### config.mk
export PLATFORM = ihp-sg13g2
export DESIGN_NAME = mod_n_up_counter
export DESIGN_NICKNAME = d
export VERILOG_FILES = /design/src/rtl/mod_n_up_counter_pkg.sv /design/src/rtl/mod_n_up_counter.sv
export SDC_FILE = /design/constraint.sdc
export NUM_CORES = 1
export LEC_CHECK = 0
export BUFFER_PORTS_ARGS = -buffer_cell sg13g2_buf_2
export CORE_AREA = 22 22 85 88
export DETAILED_ROUTE_END_ITERATION = 16
export DIE_AREA = 0 0 107 110
export GPL_ROUTABILITY_DRIVEN = 0
export SYNTH_ARGS = -nofsm -noshare
export SYNTH_HDL_FRONTEND = slang
export SYNTH_SLANG_ARGS = --single-unit
### constraint.sdc
create_clock -name clk -period 0.8 [get_ports clk]
set_input_delay 0.16 -clock clk [delete_from_list [all_inputs] [get_ports clk]]
set_output_delay 0.16 -clock clk [all_outputs]
set_load 0.005 [all_outputs]
### src/rtl/mod_n_up_counter_pkg.sv
// Shared constants and elaboration helpers for the modulo-N up counter.
// The default modulus is the project timebase; other users pass their own N.
package mod_n_up_counter_pkg;

    localparam int unsigned DefaultN     = 10;
    localparam int unsigned DefaultWidth = 4;

    // True when 2 <= n <= 2**w and w >= 1; evaluated at elaboration only.
    function automatic bit params_legal(input int unsigned n, input int unsigned w);
        longint unsigned span;
        if (w < 1 || w > 32) begin
            return 1'b0;
        end
        span = longint'(1) << w;
        return (n >= 2) && (longint'(n) <= span);
    endfunction

endpackage

### src/rtl/mod_n_up_counter.sv
// Free-running synchronous modulo-N up counter with a terminal-count decode.
// Counts 0..N-1 and wraps; any out-of-range value is cleared on the next edge.
module mod_n_up_counter
    import mod_n_up_counter_pkg::*;
#(
    parameter int unsigned N     = DefaultN,
    parameter int unsigned WIDTH = DefaultWidth
) (
    input  logic             clk,
    input  logic             reset,
    output logic [WIDTH-1:0] count,
    output logic             tc
);

    if (!params_legal(N, WIDTH)) begin : g_bad_params
        $error("mod_n_up_counter: illegal parameters N=%0d WIDTH=%0d", N, WIDTH);
    end

    localparam logic [WIDTH-1:0] MaxCount = WIDTH'(N - 1);

    logic [WIDTH-1:0] r_count;
    logic [WIDTH-1:0] w_count_next;

    // '>=' folds the normal wrap and illegal-state recovery into one compare,
    // so wrap never depends on natural overflow of the adder.
    always_comb begin
        w_count_next = r_count + WIDTH'(1);
        if (r_count >= MaxCount) begin
            w_count_next = '0;
        end
    end

    always_ff @(posedge clk) begin
        if (reset) begin
            r_count <= '0;
        end else begin
            r_count <= w_count_next;
        end
    end

    assign count = r_count;
    assign tc    = (r_count == MaxCount);

endmodule

==> results of run 1 <==
==> cell usage in the layout (no fill, tap or decap), drive strengths merged, types with 2 or more instances in the layout <==
| cell type | netlist | routed |
|---|---|---|
| buf | 0 | 13 |
| dfrbpq | 4 | 4 |
| tiehi | 1 | 4 |
| nor3 | 3 | 3 |
| nor2 | 2 | 2 |
==> Yosys cell counts <==
cell      count
dfrbpq_1      4
nor3_1        3
a21oi_1       1
and3_1        1
inv_1         1
nand2_2       1
nand3b_1      1
nand4_1       1
nor2_1        1
nor2_2        1
tiehi         1
xnor2_1       1
xor2_1        1
==> timing repair <==
action / 4_1_cts / 5_1_grt
setup buffers: 3 / 1
endpoints found under the setup margin: 1 / 1
gates resized for setup: 2 / 2
cloned: 0 / 0
pin swaps: 1 / 2
==> routing by layer <==
layer / vias to the layer above / global-route usage / wire length (um) / share of wire
Metal5: - / 0 / 0 / 0
Metal2: 83 / 0.0335 / 532 / 0.68
Metal3: 2 / 0.00924 / 234 / 0.30
Metal1: 94 / - / - / -
Metal4: 0 / 0 / 10 / 0.013
==> critical path, stage by stage, from the launching register on <==
cell and delay, ns:
dfrbpq_2 0.19, nor2_2 0.07, and3_1 0.13, buf_2 0.08
==> area by class of cell <==
| class | count | area (sq um) | share of cell area |
|---|---|---|---|
| Sequential cell | 4 | 203 | 0.424 |
| Multi-Input combinational cell | 12 | 131 | 0.273 |
| Timing Repair Buffer | 10 | 83.5 | 0.174 |
| Tie cell | 4 | 29.0 | 0.0606 |
| Clock buffer | 3 | 27.2 | 0.0568 |
| Inverter | 1 | 5.44 | 0.0114 |
==> cells by family after synthesis <==
family | share of synthesized area
flip-flops | 0.578
AO/OA/AOI/OAI | 0.0267
buffers and inverters | 0.0160
XOR/XNOR | 0.0856
AND/OR/NAND/NOR | 0.273
other | 0.0214
==> per-stage QoR <==
stage                     total power (uW)  area (sq um)  hold slack, ns  setup TNS, ns
after global placement                 332           415           0.309              0
after global routing                   488           479           0.171      -0.000743
after floorplan                        315           361           0.213              0
after CTS                              468           468           0.164              0
after detailed placement               334           415           0.310              0
final                                  469           479           0.162              0
==> report_power, final <==
part,internal [uW],switching (uW)
logic,24.2,23.2
registers,289,8.06
clock network,73.1,51.0
==> worst paths after layout <==
kind                  from  slack (ns)  cells past startpoint       end
setup / recovery  count[1]        0.03                      3        tc
hold / removal       reset        0.16                      2  count[3]
setup reg to reg  count[1]        0.11                      4  count[2]
hold reg to reg   count[3]        0.29                      1  count[2]
==> results.json, run 1 <==
{
  "dpl.cell_count": 27,
  "synthCells": 18,
  "drv_slew": 0,
  "die_w_um": 107,
  "ios": 7,
  "die_area_sq_mm": 0.0118,
  "end_kind": "output port",
  "fin_crit_sh": 0.963,
  "largest_reg_flops": 4,
  "critPathRequiredTime_ns": 0.64,
  "ant_nets": 0,
  "drt_wl_total_um": 777,
  "synth_cell_type_count": 13,
  "drive_above_1_share": 0.441,
  "fin_crit_ns": 0.771,
  "syn_avg_cell_area_sq_um": 18.8,
  "grt_max_degree": 8,
  "status": "finished clean",
  "cts_max_level": 1,
  "synth_top_area_cell": "dfrbpq_1",
  "rsz0062_at_grt": "yes",
  "powerDensity_mw_per_mm2": 979,
  "worst_ep_arrival_time_ns": 0.61,
  "fin_nets": 38,
  "vias": 179,
  "startpoint_type": "flop",
  "worst_slack_ns": 0.0294,
  "synth_area_sq_um": 339,
  "routedWlPerCell_um": 22.9,
  "cts-root-buf": "buf_2",
  "cts_tree": "built",
  "hpwl_um": 585,
  "n_tap_cell": 0,
  "critical_path_class": "flop to output port",
  "antenna_found_initial": 0,
  "clock_skew_ns": 0.000680,
  "port_buffers": 6,
  "ys_seq_area_frac": 0.578,
  "max_cap_viol_count": 0,
  "syn2layout_area_growth_pct": 41.2,
  "final_util": 0.119,
  "yosys-top-cells-area": "dfrbpq_1 58%, nor3_1 8.0%, xnor2_1 4.3%",
  "cts.sinks": 4,
  "cts.clk_slew.worst_paths_ns": 0.03,
  "remaining_drc_errors": 0,
  "place_ws_ns": 0.0903,
  "synth_top_cell_area_share": 0.578,
  "hold_buffers": 0,
  "initial_core_util": 0.0840,
  "drt_first_pass_iters": 3,
  "rows": 17,
  "max-slew-margin-rel": 0.960,
  "clock_latency_ns": 0.14,
  "numCtsBuffers": 3,
  "yosys_warnings": 1,
  "max_clock_freq_ghz": 1.30,
  "peakVddDrop_v": 0.00277,
  "die_h_um": 110,
  "vias_per_cell": 5.26,
  "insertedDiodeCount": 0,
  "clockBufferDepth": 2,
  "worstMarginPinSlew_ns": 0.101,
  "grt_overflow": 0,
  "crit_fanout": 2,
  "grt_pass1_vias": 165,
  "final_hold_viol_count": 0,
  "core_area_sq_mm": 0.00404,
  "ys_ff_latch": 4,
  "track_usage": 0.00997,
  "setup_viol_count_final": 0,
  "p_leak_uw": 0.221,
  "grt_pass1_wl_um": 1110,
  "hold_class": "input port to flop",
  "drt_iter0_markers": 8,
  "nFillCells": 321,
  "drv_fanout": 0,
  "stdcell_count": 34
}
(Power assumes the default switching activity.)
==> inputs of run 2 (changes only) <==
ABC_CLOCK_PERIOD_IN_PS = 1000   (was unset)
clock period = 1 ns   (was 0.8 ns; I/O delays follow)
==> run 2 against run 1 <==
Compared with the run above: cell area is 7.6% lower; sequential power is 20% lower; global-route usage is 0.099 points lower; core utilization is 0.90 points lower; largest power group unchanged.
==> results.json, run 2 (synthesis results as in run 1) <==
{
  "status": "finished clean",
  "setup_viol_count_final": 0,
  "fin_crit_ns": 0.864,
  "port_buffers": 6,
  "startpoint_type": "flop",
  "hold_buffers": 0,
  "max-slew-margin-rel": 0.942,
  "numCtsBuffers": 3,
  "vias": 161,
  "crit_fanout": 5,
  "cts_max_level": 1,
  "whs_ns": 0.201,
  "startpoint": "count[1]",
  "fin_crit_sh": 0.864,
  "die_w_um": 107,
  "n_tap_cell": 0,
  "clockBufferDepth": 2,
  "cpPeakStageDelay_ns": 0.22,
  "remaining_drc_errors": 0,
  "drv_fanout": 0,
  "hold_class": "input port to flop",
  "cts.sinks": 4,
  "track_usage": 0.00899,
  "final_common_cell": "buf_2",
  "cts.clk_slew.worst_paths_ns": 0.03,
  "critPathRequiredTime_ns": 0.80,
  "cts_tree": "built",
  "p_switching_uw": 59.1,
  "rsz0062_at_grt": "no",
  "grt_overflow": 0,
  "path_depth": 3,
  "critical_path.endpoint": "tc",
  "vias_per_cell": 5.37,
  "drive_above_1_share": 0.367,
  "comb_power_share": 0.072,
  "grt_pass1_vias": 176,
  "drv_slew": 0,
  "r2r-start": "count[0]",
  "max_cap_viol_count": 0,
  "cts-root-buf": "buf_2",
  "clock_skew_ns": 0.00310,
  "cts-resized-gates": 0,
  "nFillCells": 314,
  "critical_path_class": "flop to output port",
  "ant_nets": 0,
  "worst_ep_arrival_time_ns": 0.66,
  "crit_path_cell_trace": "nor2_2 -> and3_1 -> buf_2",
  "powerDensity_mw_per_mm2": 813,
  "p_leak_uw": 0.225,
  "core_area_sq_mm": 0.00404,
  "insertedDiodeCount": 0,
  "r2r.worst_path.cells": 3,
  "r2r_setup_slack_ns": 0.35,
  "largest_reg_flops": 4,
  "drt_wl_total_um": 652,
  "routedWlPerCell_um": 21.7,
  "die_h_um": 110,
  "grt_max_degree": 8,
  "grt_pass1_wl_um": 1030,
  "drt_iter0_markers": 0,
  "cts_setup_buffers": 0,
  "cp_num_buf_inv": 1,
  "fin_setup_tns_ns": 0,
  "worst_path_max_delay_cell": "dfrbpq_1",
  "clock_power_share": 0.267,
  "cp_top_family": "simple AND/OR/NAND/NOR gates",
  "ios": 7,
  "die_area_sq_mm": 0.0118,
  "drt_first_pass_iters": 1,
  "max_clock_freq_ghz": 1.16,
  "fin_nets": 34,
  "peakVddDrop_v": 0.000742,
  "worstMarginPinSlew_ns": 0.145,
  "p_int_uw": 301,
  "reg2reg_to": "count[2]",
  "switching_share": 0.164,
  "rows": 17,
  "initial_core_util": 0.0840,
  "syn2layout_area_growth_pct": 30.5,
  "final_cell_mix": "9 x buf_2, 4 x dfrbpq_1, 4 x tiehi",
  "antenna_found_initial": 0,
  "seqPwrFrac": 0.662,
  "clock_latency_ns": 0.13,
  "final_hold_viol_count": 0,
  "end_kind": "output port"
}
## run 2: cell types whose count changed in the layout (fill, tap and decap cells not counted), sizes merged
cell and delta:
buf -4
## run 2: worst min-delay path by stage
stage / cells after the start / slack, ns / start / endpoint
finish: 2 / 0.20 / reset / count[3]
global route: 2 / 0.20 / reset / count[3]
CTS: 2 / 0.20 / reset / count[3]
detailed placement: 1 / 0.32 / count[3] / count[1]
global placement: 1 / 0.30 / count[3] / count[1]
floorplan: 1 / 0.25 / reset / count[3]
## run 2: worst reg2reg max path, stage delays in order (launching register included)
cell,delay (ns)
dfrbpq_1,0.26
nand2_2,0.07
xor2_1,0.10
nor3_1,0.09
## run 2: power by group through the flow
stage               combinational [uW]  sequential [uW]  clock, uW
floorplan                         13.8              239          0
global placement                  25.8              240          0
detailed placement                26.3              241          0
CTS                               26.6              239       97.5
global route                      29.5              239        107
finish                            25.8              238       95.9
## run 2: per-layer routing
metal   vias to the layer above  part of all wire  global-route usage  wire length (um)
Metal1                       85                 -                   -                 -
Metal2                       76              0.63              0.0249               414
Metal3                        0              0.37              0.0124               238
Metal4                        0                 0                   0                 0
Metal5                        -                 0                   0                 0
## run 2: area by class of cell
type                            count  area, sq um  share of cell area
Tie cell                            4         29.0              0.0656
Sequential cell                     4          196               0.443
Timing Repair Buffer                6         54.4               0.123
Inverter                            1         5.44              0.0123
Multi-Input combinational cell     12          131               0.295
Clock buffer                        3         27.2              0.0615
## run 2: metrics by stage
step | cell area, sq um | power (uW) | instances | setup WS, ns | util
3_5_place_dp | 415 | 267 | 27 | 0.271 | 0.103
3_3_place_gp | 415 | 266 | 27 | 0.283 | 0.103
2_1_floorplan | 361 | 252 | 21 | 0.382 | -
5_1_grt | 443 | 376 | 30 | 0.0776 | 0.110
4_1_cts | 443 | 363 | 30 | 0.122 | 0.110
6_report | 443 | 360 | 30 | 0.136 | 0.110
==> inputs of run 3 (changes only) <==
CELL_PAD_IN_SITES_DETAIL_PLACEMENT = 1   (was unset)
CELL_PAD_IN_SITES_GLOBAL_PLACEMENT = 1   (was unset)
PLACE_DENSITY_LB_ADDON = 0.1   (was unset)
==> run 3 against run 2 <==
Compared with the run above: combinational power rose by 4%; hold slack improved by 0.0054 ns; core utilization did not move; power rose by 1.1%; register-to-register slack barely moved; sequential cell count did not move; global-route usage rose by 0.23 points; critical path type unchanged; largest cell class unchanged.
==> results.json, run 3 (synthesis results as in run 1) <==
{
  "end_kind": "output port",
  "port_buffers": 6,
  "clockBufferDepth": 2,
  "fin_crit_ns": 0.867,
  "max-slew-margin-rel": 0.945,
  "core_area_sq_mm": 0.00404,
  "holdPathEnd": "count[3]",
  "place_area_sq_um": 415,
  "die_area_sq_mm": 0.0118,
  "numCtsBuffers": 3,
  "track_usage": 0.0113,
  "routedWlPerCell_um": 26.0,
  "metal4WireLength_um": 0,
  "max_clock_freq_ghz": 1.15,
  "cts_max_level": 1,
  "fin_nets": 34,
  "grt_max_degree": 8,
  "cts.sinks": 4,
  "critPathRequiredTime_ns": 0.80,
  "place_ws_ns": 0.277,
  "rows": 17,
  "ios": 7,
  "die_h_um": 110,
  "cpPeakStageDelay_ns": 0.22,
  "metal2Wirelength_um": 433,
  "powerDensity_mw_per_mm2": 822,
  "drive_above_1_share": 0.367,
  "final_hold_viol_count": 0,
  "hpwl_um": 596,
  "grt_pass1_wl_um": 1200,
  "cts-root-buf": "buf_2",
  "worstMarginPinSlew_ns": 0.137,
  "fin_crit_sh": 0.867,
  "r2r_setup_slack_ns": 0.35,
  "cts_tree": "built",
  "ant_nets": 0,
  "drt_first_pass_iters": 2,
  "p_leak_uw": 0.221,
  "startpoint": "count[1]",
  "holdCritStartpoint": "reset",
  "critical_path_class": "flop to output port",
  "hold_depth": 2,
  "final_cell_mix": "9 x buf_2, 4 x dfrbpq_1, 4 x tiehi",
  "cts-resized-gates": 0,
  "reg2reg_to": "count[2]",
  "drv_fanout": 0,
  "r2r.worst_path.cells": 3,
  "largest_reg_flops": 4,
  "dr_wl_metal3_um": 346,
  "rsz0062_at_grt": "no",
  "grt_overflow": 0,
  "setup_viol_count_final": 0,
  "final_area_sq_um": 443,
  "crit_path_cell_trace": "nor2_2 -> and3_1 -> buf_2",
  "clock_latency_ns": 0.14,
  "grt_pass1_vias": 171,
  "antenna_found_initial": 0,
  "worst_slack_ns": 0.133,
  "status": "finished clean",
  "vias": 152,
  "hold_class": "input port to flop",
  "n_tap_cell": 0,
  "max_cap_viol_count": 0,
  "cts_setup_buffers": 0,
  "fin_setup_tns_ns": 0,
  "top_layer": "Metal3",
  "crit_fanout": 5,
  "insertedDiodeCount": 0,
  "drt_iter0_markers": 16,
  "vias_per_cell": 5.07,
  "die_w_um": 107,
  "peakVddDrop_v": 0.00233,
  "worst_path_max_delay_cell": "dfrbpq_1",
  "hold_buffers": 0,
  "worst_ep_arrival_time_ns": 0.67,
  "startpoint_type": "flop",
  "drt_wl_total_um": 779,
  "r2r-start": "count[0]",
  "clock_skew_ns": 0.000672,
  "final_common_cell": "buf_2",
  "syn2layout_area_growth_pct": 30.5,
  "remaining_drc_errors": 0,
  "initial_core_util": 0.0840,
  "cts.clk_slew.worst_paths_ns": 0.03,
  "drv_slew": 0
}
[run 3: cell counts in the layout (fill, tap and decap cells not counted)]
Identical to the previous run, type by type.
[run 3: worst max path at each step]
stage	endpoint	slack, ns	cells after the start
3_3_place_gp	tc	0.29	3
4_1_cts	tc	0.12	3
2_1_floorplan	tc	0.38	2
6_report	tc	0.13	3
5_1_grt	tc	0.08	3
3_5_place_dp	tc	0.28	3
[run 3: critical path: cells and delay by family (launching register included)]
family                 cells  cell delay (ns)
DFF                        1             0.22
buffers and inverters      1             0.08
and+or+nand+nor            2             0.23
[run 3: area by class of cell]
class	instances	area, sq um
Fill cell	325	3600
Sequential cell	4	196
Multi-Input combinational cell	12	131
Timing Repair Buffer	6	54.4
Tie cell	4	29.0
Clock buffer	3	27.2
Inverter	1	5.44
[run 3: per-layer routing]
layer   GRT usage  vias to the layer above
Metal1          -                       84
Metal2     0.0319                       68
Metal3     0.0153                        0
Metal4          0                        0
Metal5          0                        -
[run 3: report_power, final]
| part | internal [uW] | total [uW] | switching, uW |
|---|---|---|---|
| clock network | 58.5 | 99.1 | 40.5 |
| logic | 13.9 | 26.8 | 13.0 |
| registers | 228 | 238 | 9.59 |
[run 3: metrics by stage]
step / hold slack [ns] / power [uW] / utilization / cells
6_report: 0.206 / 364 / 0.110 / 30
3_5_place_dp: 0.342 / 267 / 0.103 / 27
4_1_cts: 0.211 / 367 / 0.110 / 30
2_1_floorplan: 0.253 / 252 / - / 21
3_3_place_gp: 0.335 / 267 / 0.103 / 27
5_1_grt: 0.211 / 380 / 0.110 / 30
